## src/rtl/serial_subtractor.sv

```systemverilog
// Bit-serial two's-complement subtractor: diff = a - b, one bit per clock, LSB first.
// One full-adder slice with a registered carry evaluates a + ~b + 1.
module serial_subtractor #(
    parameter int unsigned WIDTH = 8
) (
    input  logic             clk,
    input  logic             rst,
    input  logic             start,
    input  logic [WIDTH-1:0] a,
    input  logic [WIDTH-1:0] b,
    output logic             busy,
    output logic             done,
    output logic [WIDTH-1:0] diff,
    output logic             borrow,
    output logic             overflow
);

    localparam int unsigned CntW = $clog2(WIDTH);
    localparam logic [CntW-1:0] LastBit = CntW'(WIDTH - 1);

    typedef enum logic [1:0] {StIdle, StShift, StDone} state_e;

    state_e           state;
    logic [WIDTH-1:0] a_sr;
    logic [WIDTH-1:0] b_sr;
    logic [WIDTH-1:0] res_sr;
    logic [CntW-1:0]  cnt;
    logic             carry;

    logic             sum;
    logic             cout;
    logic [WIDTH-1:0] res_next;

    always_comb begin
        sum      = a_sr[0] ^ b_sr[0] ^ carry;
        cout     = (a_sr[0] & b_sr[0]) | (a_sr[0] & carry) | (b_sr[0] & carry);
        res_next = {sum, res_sr[WIDTH-1:1]};
    end

    always_ff @(posedge clk or posedge rst) begin
        if (rst) begin
            state    <= StIdle;
            a_sr     <= '0;
            b_sr     <= '0;
            res_sr   <= '0;
            cnt      <= '0;
            carry    <= 1'b0;
            busy     <= 1'b0;
            done     <= 1'b0;
            diff     <= '0;
            borrow   <= 1'b0;
            overflow <= 1'b0;
        end else begin
            unique case (state)
                StIdle: begin
                    if (start) begin
                        a_sr  <= a;
                        b_sr  <= ~b;
                        carry <= 1'b1;
                        cnt   <= '0;
                        busy  <= 1'b1;
                        state <= StShift;
                    end
                end
                StShift: begin
                    a_sr   <= a_sr >> 1;
                    b_sr   <= b_sr >> 1;
                    res_sr <= res_next;
                    carry  <= cout;
                    cnt    <= cnt + CntW'(1);
                    if (cnt == LastBit) begin
                        // carry holds the carry into the MSB here; cout is the carry out.
                        diff     <= res_next;
                        borrow   <= ~cout;
                        overflow <= carry ^ cout;
                        done     <= 1'b1;
                        state    <= StDone;
                    end
                end
                StDone: begin
                    done  <= 1'b0;
                    busy  <= 1'b0;
                    state <= StIdle;
                end
                default: state <= StIdle;
            endcase
        end
    end

endmodule

```

## config.mk

```make
export PLATFORM = ihp-sg13g2
export DESIGN_NAME = serial_subtractor
export DESIGN_NICKNAME = d
export VERILOG_FILES = /design/src/rtl/serial_subtractor.sv
export SDC_FILE = /design/constraint.sdc
export NUM_CORES = 1
export LEC_CHECK = 0
export BUFFER_PORTS_ARGS = -buffer_cell sg13g2_buf_2
export CAP_MARGIN = 20
export CORE_ASPECT_RATIO = 1.4
export CORE_MARGIN = 17
export CORE_UTILIZATION = 50
export CTS_BUF_LIST = sg13g2_buf_16
export DETAILED_ROUTE_END_ITERATION = 16
export GPL_ROUTABILITY_DRIVEN = 0
export GPL_TIMING_DRIVEN = 0
export PLACE_DENSITY = 0.82
export SETUP_SLACK_MARGIN = 0.15
export SYNTH_ARGS = -nofsm -noshare
export SYNTH_HDL_FRONTEND = slang
export SYNTH_SLANG_ARGS = --single-unit
```

## constraint.sdc

```tcl
create_clock -name clk -period 2.8 [get_ports clk]
set_input_delay 0.56 -clock clk [delete_from_list [all_inputs] [get_ports clk]]
set_output_delay 0.56 -clock clk [all_outputs]
set_load 0.02 [all_outputs]
```

* After elaboration in Yosys (flattened, before gate mapping)
Cells that the tools add are included.
Widths: inputs -> output; s select.
** Storage, ports and cells
- Output and inout port bits :: 12
- Input bits :: 19
- Flip-flop bits (word level) :: 42
- Logic and storage cells :: 50
** Cells by class
- Muxes and demuxes :: 14
- Add/sub/neg operators :: 1
- Bitwise operators :: 10
- Reduce and logical (&&, ||, !) cells :: 9
- Equality and inequality tests :: 5
** Operators by type and width (count)
- $pmux 8 s2 :: 2
- $mux 8 :: 2
- $reduce_and 2->1 :: 5
- $not 8->8 :: 1
- $pmux 1 s2 :: 3
- $pmux 3 s2 :: 1
- $reduce_bool 2->1 :: 3
- $mux 2 :: 2
- $ne 2x2->1 const B :: 2
- $pmux 2 s2 :: 1
- $add 3x1->3 const B :: 1
- $and 1x1->1 :: 3
- $eq 3x3->1 const B :: 1
- $mux 3 :: 1
- $xor 1x1->1 :: 3
- $eq 2x1->1 const B :: 1
- $eq 2x2->1 const B :: 1
- $logic_not 2->1 :: 1
- $mux 1 :: 2
- $or 1x1->1 :: 2
- $not 1->1 :: 1

* Logic depth before layout (Yosys ltp)
Gate-level depths: netlist (run 1).
- Depth after elaboration :: 4
- Mapped depth :: 6

* Worst setup path after synthesis (run 1)
OpenSTA, ideal clock, no wires.
- Path type :: input port to flip-flop
- Start point :: input port start
- End point :: register b_sr[2]
- Stages :: 5
- Data arrival time :: 1.052 ns
- Path slack :: 1.626 ns
- Setup time :: 0.122 ns
- Path buffers :: 2
- Path through :: nor2_2 or2_1 buf_4 buf_8 mux2_1
** On the way
- Word-level cells in the longest chain between the ends :: 2
** Ends and longest elaborated chain
- start, declared :: RTL line 8 : input logic start,
- $ne 2x2->1 (no line)
- $reduce_and 2->1 (no line)
- end signal, assigned :: RTL line 58 : b_sr <= ~b;
- end signal, assigned :: RTL line 67 : b_sr <= b_sr >> 1;
- end, declared :: RTL line 25 : logic [WIDTH-1:0] b_sr;
No other way between the ends.
A chain may end at the register's enable or synchronous reset.

* Final worst setup path (run 1)
- Start point :: input port start
- End point :: register b_sr[5]
The elaborated chain is that of the path after synthesis.

==> out/qor.csv, run 1 <==
stage,metric,value,unit
outcome,status,completed,
power,peak supply drop,7.04,mV
min_path,Hold EP,busy,
cts,CTS buffer count,9,
cts,Longest Clk Path Bufs,2,
critical_path,peak fanout along the critical path,8,
grt,largest net degree at the start of global routing,9,
timing,Fmax,617,MHz
timing,Final Cycle Share,57.8,%
critical_path,reg2reg setup slack,1300,ps
cts,H-tree levels,3,
critical_path,Critical Path End Type,flop,
routing,Metal4 routed WL,75,um
floorplan,Horiz. Die Dim,104,um
critical_path,R2R depth,8,
cts,"Clk pin slew, worst setup/hold paths",20,ps
logic_synthesis,syn_nets,160,
timing,max-fanout violation count,0,
logic_synthesis,cell taking the most area after synthesis,dfrbpq_1,
critical_path,RR Startpoint,state[1],
timing,total negative slack,0,ps
cells_and_area,fin util,64.8,%
floorplan,Initial Utilization,52.2,%
timing,min Tclk post-route,1620,ps
timing,relative slew slack,87.9,%
cells_and_area,share of cells above drive strength 1,24.4,%
logic_synthesis,post-synth design cell area,0.00341,mm^2
routing,drt pass-1 iters,4,
floorplan,I/O Pins,31,
power,leakage,0.181,uW
grt,initial antenna violation count,0,
cells_and_area,P&R area growth vs syn,24.1,%
cts,Post-CTS Setup Bufs,0,
place,PortBufs,30,
logic_synthesis,Synth area leaders,"dfrbpq_1 59%, mux2_1 22%, o21ai_1 3.5%, nand3b_1 3.4%, buf_8 2.8%",
critical_path,WP data arrival,1660,ps
routing,Remaining DRCs,0,
cells_and_area,most frequent cells in the layout,"41 x mux2_1, 41 x dfrbpq_1, 31 x buf_2",
job,Max-Cap Viols,0,
min_path,Min-Delay Path Class,flop to flop,
timing,RSZ-0062 raised after global routing,false,
floorplan,Placeable Area,0.00653,mm^2
timing,# setup viols final,0,
logic_synthesis,Synth Warn #,1,
cts,clock sink total,41,
logic_synthesis,Synth Area per Inst,24.2,um^2
grt,Total Routing Usage GR,6.07,%
grt,wire length of the first global-routing pass,8780,um
grt,Congestion Overflow GR,0,
cts,cts hold-fix bufs,0,
power,pwr dens,632,mW/mm^2
min_path,worst hold start,busy,
min_path,hold depth,2,
routing,Avg WL per Cell,27.2,um
critical_path,Critical Path RT,2840,ps
floorplan,die area,0.0137,mm^2
logic_synthesis,Synth Register Bits,41,
critical_path,Worst Setup Path Type,primary input to flop,
routing,DR vias,1209,
routing,Metal2 WL,3170,um
cells_and_area,nets,215,
cts,CTS tree,done,
routing,Routed WL,5480,um
logic_synthesis,Synth Flop Type,dfrbpq_1,
timing,Final WS setup,1180,ps
logic_synthesis,Synth cell types,20,
critical_path,CP startpoint kind,primary input,
routing,DR iter-0 viols,67,
floorplan,die height,132,um
routing,Detail Route Antenna Nets,0,
place,dpl hpwl,4150,um
timing,Fin. Hold Viols,0,
timing,Slew @ Worst Pin,304,ps
logic_synthesis,Yosys top cell area share,58.9,%
cts,Clk Tree Root Cell,buf_16,
routing,via-per-instance ratio,6.01,
cells_and_area,diode count,0,
cts,# resized after CTS,0,
routing,DR WL Metal3,2230,um
place,Placement Setup Slack,1020,ps
floorplan,Core Rows,25,
cts,latest clock arrival within the worst-skew pair,160,ps
critical_path,Crit Reg-Reg Endpoint,b_sr[5],
logic_synthesis,Post-Synthesis Cells,141,
grt,vias in the first global route,1325,
timing,final clock skew,2.73,ps
timing,fin. max-slew vios,0,
floorplan,tap cells,0,
logic_synthesis,sequential share of the synthesized area,58.9,%
==> synth_stat cells (all sizes together) (2+ instances only) <==
cell and n:
dfrbpq 41, mux2 41, o21ai 13, buf 9, nand3b 9, inv 7
nand2b 5, a21o 3, a22oi 3, and2 2, nor3 2, xnor2 2
==> where the power goes <==
part           switching (uW)  internal, uW
clock                     191           474
combinational             288           431
sequential                117          1170
==> cell families after synthesis <==
kind of cell,share of synthesized area (%)
muxes,21.8
DFF,58.9
and+or+nand+nor,6.60
AOI/OAI and AO/OA,5.80
buffers and inverters,6.01
xor gates and xnor gates,0.852
==> layout make-up <==
cell class / count / area (um^2)
Buffer: 9 / 154
Clock buffer: 9 / 408
Clock inverter: 7 / 38.1
Fill cell: 301 / 2300
Inverter: 7 / 50.8
Multi-Input combinational cell: 84 / 1200
Sequential cell: 41 / 2010
Timing Repair Buffer: 44 / 374
==> how the worst max path moves through the flow <==
stage | from | end | slack, ps | cells after the start
finish | start | b_sr[5] | 1180 | 8
global route | start | b_sr[3] | 1130 | 8
CTS | start | b_sr[5] | 1180 | 8
detailed placement | start | b_sr[5] | 1020 | 8
global placement | rst | a_sr[4] | 1040 | 2
floorplan | rst | a_sr[0] | 1320 | 1
==> per-stage QoR <==
step	instance area [um^2]	total power [uW]	instances	hold slack (ps)
6_report	4230	2670	201	287
4_1_cts	4230	2690	201	286
2_1_floorplan	3410	1820	141	286
5_1_grt	4230	2790	201	301
3_3_place_gp	3680	1960	171	276
3_5_place_dp	3780	2020	185	280
==> flip-flops by register name (all words and copies together) (netlist names) <==
register / flops
a_sr: 8
b_sr: 8
diff: 8
res_sr: 7
cnt: 3
state: 2
borrow: 1
busy: 1
carry: 1
done: 1
overflow: 1
==> per-layer routing <==
layer,vias to the layer above,global-route usage (%),part of all wire (%)
Metal1,646,-,-
Metal2,555,17.0,58
Metal3,8,8.38,41
Metal4,0,0,1.4
Metal5,-,0,0
==> worst max-delay path, cell delays in order <==
cell	delay, ps
buf_2	70
nor2_2	80
or2_1	100
buf_4	100
buf_1	220
buf_8	140
buf_1	190
mux2_1	220
(Power assumes the default switching activity.)
==> inputs of run 2 (changes only) <==
--- a/config.mk
+++ b/config.mk
@@ -5,6 +5,7 @@
 export SDC_FILE = /design/constraint.sdc
 export NUM_CORES = 1
 export LEC_CHECK = 0
+export ABC_AREA = 1
 export BUFFER_PORTS_ARGS = -buffer_cell sg13g2_buf_2
 export CAP_MARGIN = 20
 export CORE_ASPECT_RATIO = 1.4
@@ -14,7 +15,7 @@
 export DETAILED_ROUTE_END_ITERATION = 16
 export GPL_ROUTABILITY_DRIVEN = 0
 export GPL_TIMING_DRIVEN = 0
-export PLACE_DENSITY = 0.82
+export PLACE_DENSITY = 0.85
 export SETUP_SLACK_MARGIN = 0.15
 export SYNTH_ARGS = -nofsm -noshare
 export SYNTH_HDL_FRONTEND = slang
==> constraint.sdc (replaced) <==
create_clock -name clk -period 1.4 [get_ports clk]
set_input_delay 0.28 -clock clk [delete_from_list [all_inputs] [get_ports clk]]
set_output_delay 0.28 -clock clk [all_outputs]
set_load 0.02 [all_outputs]
==> out/qor.csv, run 2 <==
stage,metric,value,unit
cts,Longest Clk Path Bufs,2,
timing,final clock skew,2.07,ps
critical_path,"slowest stage delay, CP",210,ps
cts,clock sink total,41,
timing,Fin. Hold Viols,0,
routing,Metal2 WL,3500,um
floorplan,Initial Utilization,52.1,%
routing,Avg WL per Cell,23.0,um
critical_path,reg2reg setup slack,280,ps
timing,Final Cycle Share,80.0,%
cts,latest clock arrival within the worst-skew pair,160,ps
routing,Remaining DRCs,0,
power,peak supply drop,9.08,mV
logic_synthesis,post-synth design cell area,0.00341,mm^2
logic_synthesis,"count leader, synth",dfrbpq_1,
grt,largest net degree at the start of global routing,9,
routing,drt pass-1 iters,4,
cells_and_area,"commonest non-fill, non-tap cell in the layout",dfrbpq_1,
critical_path,Setup crit end,a_sr[0],
routing,DR WL Metal3,2430,um
critical_path,CP startpoint kind,flop,
outcome,status,completed,
floorplan,Placeable Area,0.00653,mm^2
floorplan,Core Rows,25,
place,"Cell Area, Placed",0.00379,mm^2
critical_path,beginning of the critical path,state[1],
logic_synthesis,Post-Synthesis Cells,197,
cells_and_area,Non-Filler Instances,261,
power,Final Power,5200,uW
critical_path,Worst Setup Path Type,flop to flop,
logic_synthesis,Synth cell types,18,
critical_path,WP data arrival,1150,ps
timing,total negative slack,0,ps
critical_path,most frequent CP cell,nand2_2,
timing,relative slew slack,89.7,%
timing,Fmax,893,MHz
routing,via-per-instance ratio,5.74,
cells_and_area,Top Registers,"a_sr: 8 flops, b_sr: 8 flops, diff: 8 flops",
cells_and_area,P&R area growth vs syn,25.0,%
place,dpl hpwl,4500,um
cts,cts hold-fix bufs,0,
job,Max-Cap Viols,0,
place,placed cell count,243,
logic_synthesis,Synth Area per Inst,17.3,um^2
logic_synthesis,Synth area leaders,"dfrbpq_1 59%, nand2_1 7.2%, a21oi_1 5.6%, o21ai_1 5.6%, a21oi_2 4.3%",
floorplan,die height,132,um
critical_path,CP Cell Sequence,inv_4 > nand2_2 > buf_2 > nand2_2 > buf_8 > buf_1 > nor2_2 > a21oi_2,
timing,RSZ-0062 raised after global routing,false,
critical_path,Critical Path End Type,flop,
grt,Total Routing Usage GR,6.72,%
logic_synthesis,"top cells by count, synth","41 x dfrbpq_1, 34 x nand2_1, 21 x a21oi_1, 21 x o21ai_1, 20 x nor2_1",
cts,CTS tree,done,
cts,"Clk pin slew, worst setup/hold paths",20,ps
grt,wire length of the first global-routing pass,9840,um
critical_path,CP max-delay cell,dfrbpq_1,
power,pwr dens,1220,mW/mm^2
power,leakage,0.175,uW
critical_path,Critical Path RT,1440,ps
grt,vias in the first global route,1573,
critical_path,Crit Reg-Reg Endpoint,a_sr[0],
timing,Slew @ Worst Pin,258,ps
cts,CTS buffer count,9,
cells_and_area,most frequent cells in the layout,"41 x dfrbpq_1, 34 x nand2_1, 33 x buf_2",
grt,initial antenna violation count,0,
logic_synthesis,syn_nets,216,
place,PortBufs,30,
floorplan,die area,0.0137,mm^2
min_path,Min-Delay Path Class,primary input to flop,
logic_synthesis,Synth Flop Type,dfrbpq_1,
floorplan,Horiz. Die Dim,104,um
cells_and_area,"Design Area, Final",0.00426,mm^2
routing,DR vias,1498,
logic_synthesis,Synth Warn #,1,
critical_path,peak fanout along the critical path,8,
routing,DR iter-0 viols,93,
routing,Detail Route Antenna Nets,0,
cts,H-tree levels,3,
timing,min Tclk post-route,1120,ps
timing,max-fanout violation count,0,
timing,fin. max-slew vios,0,
floorplan,I/O Pins,31,
timing,# setup viols final,0,
cells_and_area,diode count,0,
cells_and_area,nets,275,
cells_and_area,share of cells above drive strength 1,28.7,%
cells_and_area,fin util,65.2,%
logic_synthesis,Synth Register Bits,41,
floorplan,tap cells,0,
critical_path,R2R depth,8,
cts,Clk Tree Root Cell,buf_16,
routing,Routed WL,5990,um
routing,Metal4 routed WL,64,um
critical_path,RR Startpoint,state[1],
routing,top layer reached by signal wires,Metal4,
logic_synthesis,sequential share of the synthesized area,59.0,%
grt,Congestion Overflow GR,0,
logic_synthesis,cell taking the most area after synthesis,dfrbpq_1,
logic_synthesis,Yosys top cell area share,59.0,%
## run 2: changes by cell type after synthesis, moves of 8 or more
cell,change
mux2_1,-41
nand2_1,+34
a21oi_1,+20
nor2_1,+20
inv_1,+13
a21oi_2,+10
nor2_2,+10
nand3b_1,-9
o21ai_1,+8
## run 2: worst min path at each step
stage / from / endpoint / slack (ps) / cells after the start
finish: b[7] / b_sr[7] / 260 / 2
global placement: cnt[2] / cnt[2] / 270 / 2
global route: b[7] / b_sr[7] / 250 / 2
detailed placement: res_sr[1] / res_sr[1] / 280 / 2
CTS: b[7] / b_sr[7] / 250 / 2
floorplan: cnt[2] / cnt[2] / 260 / 2
## run 2: per-layer routing
layer	up-vias	global-route usage [%]
Metal5	-	0
Metal4	0	0
Metal3	21	9.95
Metal2	689	17.9
Metal1	788	-
## run 2: layout make-up
type,instances,area [um^2]
multi-input combinational,126,1140
clock inverter,7,38.1
buffer,8,127
timing repair buffer,48,405
sequential,41,2010
clock buffer,9,408
inverter,22,129
fill,316,2280
## run 2: cell families (layout without fill, tap and decap cells)
| kind of cell | count (synthesis) | in the layout | share of synthesized area (%) |
|---|---|---|---|
| simple gates | 72 | 72 | 17.3 |
| compound gates | 53 | 53 | 15.8 |
| flops | 41 | 41 | 59.0 |
| buf+inv | 30 | 94 | 7.51 |
| xor+xnor | 1 | 1 | 0.426 |
## run 2: worst max-delay path: cells and delay by family, from the launching register on
| kind | cells | cell delay (ps) |
|---|---|---|
| compound gates | 1 | 40 |
| buf+inv | 4 | 480 |
| simple gates | 3 | 260 |
| flops | 1 | 210 |
## run 2: stage by stage
| step | setup slack, ps | hold WS (ps) |
|---|---|---|
| finish | 280 | 259 |
| global placement | -129 | 271 |
| detailed placement | 38.6 | 284 |
| global route | 186 | 251 |
| floorplan | 198 | 261 |
| CTS | 181 | 252 |
## run 2: where the power goes
part	internal, uW	switching, uW
clock network	948	384
registers	2340	211
logic	545	772
## run 2: timing repair
item / CTS / global route
gates resized for setup: 0 / 1
setup buffers: 2 / 0
endpoints found under the setup margin: 11 / 11
endpoints found under the hold margin: 0 / 0
pin swaps: 1 / 0
gates cloned: 0 / 0
==> inputs of run 3 (changes only) <==
==> constraint.sdc (replaced) <==
create_clock -name clk -period 0.9 [get_ports clk]
set_input_delay 0.18 -clock clk [delete_from_list [all_inputs] [get_ports clk]]
set_output_delay 0.18 -clock clk [all_outputs]
set_load 0.02 [all_outputs]
==> out/qor.csv, run 3 (synthesis gave the netlist of run 2 again) <==
stage,metric,value,unit
cts,Clk Tree Root Cell,buf_16,
power,Switching Fraction,29.4,%
grt,Total Routing Usage GR,8.83,%
floorplan,I/O Pins,31,
place,dpl hpwl,4560,um
place,PortBufs,30,
critical_path,CP max-delay cell,dfrbpq_2,
timing,Fin. Hold Viols,0,
power,peak supply drop,26.0,mV
grt,initial antenna violation count,0,
job,Max-Cap Viols,0,
cells_and_area,diode count,0,
floorplan,die area,0.0137,mm^2
critical_path,most frequent CP cell,nand2_2,
timing,fin. max-slew vios,0,
routing,Detail Route Antenna Nets,0,
grt,wire length of the first global-routing pass,12700,um
power,leakage,0.153,uW
timing,total negative slack,-453,ps
routing,drt pass-1 iters,4,
cells_and_area,share of cells above drive strength 1,49.3,%
timing,# setup viols final,19,
critical_path,Critical Path RT,940,ps
critical_path,peak fanout along the critical path,8,
cts,clock sink total,41,
outcome,status,"finished, violations left",
critical_path,Buf/Inv on CP,2,
timing,Final WS setup,-70.3,ps
critical_path,Critical Path End Type,flop,
place,placed cell count,243,
routing,Avg WL per Cell,32.3,um
cells_and_area,most frequent cells in the layout,"39 x buf_2, 35 x dfrbpq_1, 23 x a21oi_2, 23 x inv_1, 23 x buf_1",
power,pwr dens,1910,mW/mm^2
cells_and_area,P&R area growth vs syn,48.7,%
timing,final clock skew,3.10,ps
floorplan,die height,132,um
cts,latest clock arrival within the worst-skew pair,160,ps
routing,Remaining DRCs,0,
critical_path,Worst Setup Path Type,flop to flop,
timing,relative slew slack,90.7,%
timing,Final Cycle Share,108,%
timing,Slew @ Worst Pin,233,ps
timing,Fmax,1030,MHz
cts,Longest Clk Path Bufs,2,
routing,Routed WL,9370,um
critical_path,CP startpoint kind,flop,
power,Pint,6840,uW
critical_path,crit-path leading delay family,simple AND/OR/NAND/NOR gates,
min_path,Min-Delay Path Class,primary input to flop,
routing,DR vias,1892,
floorplan,Core Rows,25,
cells_and_area,"commonest non-fill, non-tap cell in the layout",buf_2,
power,Seq pwr share,42.2,%
grt,vias in the first global route,1772,
routing,DR iter-0 viols,238,
timing,max-fanout violation count,0,
critical_path,"slowest stage delay, CP",200,ps
floorplan,Placeable Area,0.00653,mm^2
cts,"Clk pin slew, worst setup/hold paths",20,ps
timing,min Tclk post-route,970,ps
outcome,violated checks,negative setup slack,
cells_and_area,nets,304,
cells_and_area,Top Registers,"a_sr: 8 flops, b_sr: 8 flops, diff: 8 flops",
floorplan,Horiz. Die Dim,104,um
cts,H-tree levels,3,
power,combinational share of power,36.2,%
grt,largest net degree at the start of global routing,9,
critical_path,WP data arrival,1010,ps
routing,via-per-instance ratio,6.52,
cts,CTS tree,done,
timing,RSZ-0062 raised after global routing,true,
power,clock share of power,21.6,%
grt,Congestion Overflow GR,0,
critical_path,CP Cell Sequence,nand2_2 > nor3_2 > buf_2 > buf_8 > nand3_1 > nand2_2,
floorplan,tap cells,0,
cts,CTS buffer count,9,
cells_and_area,Non-Filler Instances,290,
power,switching pwr,2850,uW
floorplan,Initial Utilization,52.1,%
==> run 3: cell types whose count changed in the layout (fill, tap and decap cells not counted), moves of 5 or more <==
cell	change
dfrbpq_2	+6
buf_2	+6
dfrbpq_1	-6
buf_8	+13
nor2_1	-9
nor2_2	+9
nand2_1	-12
nand2_2	+12
a21oi_1	-13
buf_16	+5
a21oi_2	+13
==> run 3: power groups by stage <==
stage	Clock, uW	Sequential [uW]	Combinational [uW]
after floorplan	0	4050	1310
after global placement	0	3960	1910
after detailed placement	0	3990	2050
after CTS	2080	4010	2920
after global routing	2160	4130	3740
final	2090	4090	3510
==> run 3: metal layers <==
layer   track usage (%)  vias up  part of all wire [%]  routed length, um
Metal3             11.0      148                    34               3220
Metal4            0.460        0                    11                991
Metal5                0        -                     0                  0
Metal1                -      856                     -                  -
Metal2             25.8      888                    55               5160
==> run 3: final timing paths <==
check / start / to / slack [ps] / cells past startpoint
min reg2reg: cnt[2] / cnt[2] / 290 / 2
max reg2reg: cnt[1] / overflow / -70 / 6
min in group asynchronous: rst / overflow / 410 / 3
max in group asynchronous: rst / diff[1] / 190 / 4
min: b[7] / b_sr[7] / 170 / 2
max: cnt[1] / overflow / -70 / 6
==> run 3: timing repair <==
item,4_1_cts,5_1_grt
pin swaps,10,13
hold buffers,0,0
setup buffers,23,8
endpoints found under the setup margin,40,49
gates resized for setup,68,30
gates cloned,0,0
==> run 3: final cells by class <==
class / instances / area, um^2
Sequential cell: 41 / 2020
Fill cell: 220 / 1470
Multi-Input combinational cell: 126 / 1290
Timing Repair Buffer: 77 / 1020
Clock buffer: 9 / 408
Inverter: 22 / 149
Buffer: 8 / 145
Clock inverter: 7 / 38.1
==> run 3: through the flow <==
| step | area (um^2) | power, uW | hold slack [ps] | utilization, % | setup slack [ps] |
|---|---|---|---|---|---|
| after global placement | 3690 | 5860 | 271 | 56.5 | -44.8 |
| after CTS | 4850 | 9000 | 157 | 74.3 | 24.4 |
| after global routing | 5070 | 10000 | 166 | 77.6 | -104 |
| after detailed placement | 3810 | 6040 | 276 | 58.3 | -387 |
| after floorplan | 3420 | 5360 | 261 | - | 151 |
| final | 5070 | 9690 | 170 | 77.6 | -70.3 |
==> run 3: worst reg2reg max path, stage delays in order, from the launching register on <==
cell      delay, ps
dfrbpq_2        200
nand2_2          80
nor3_2          120
buf_2           130
buf_8           100
nand3_1         140
nand2_2          70
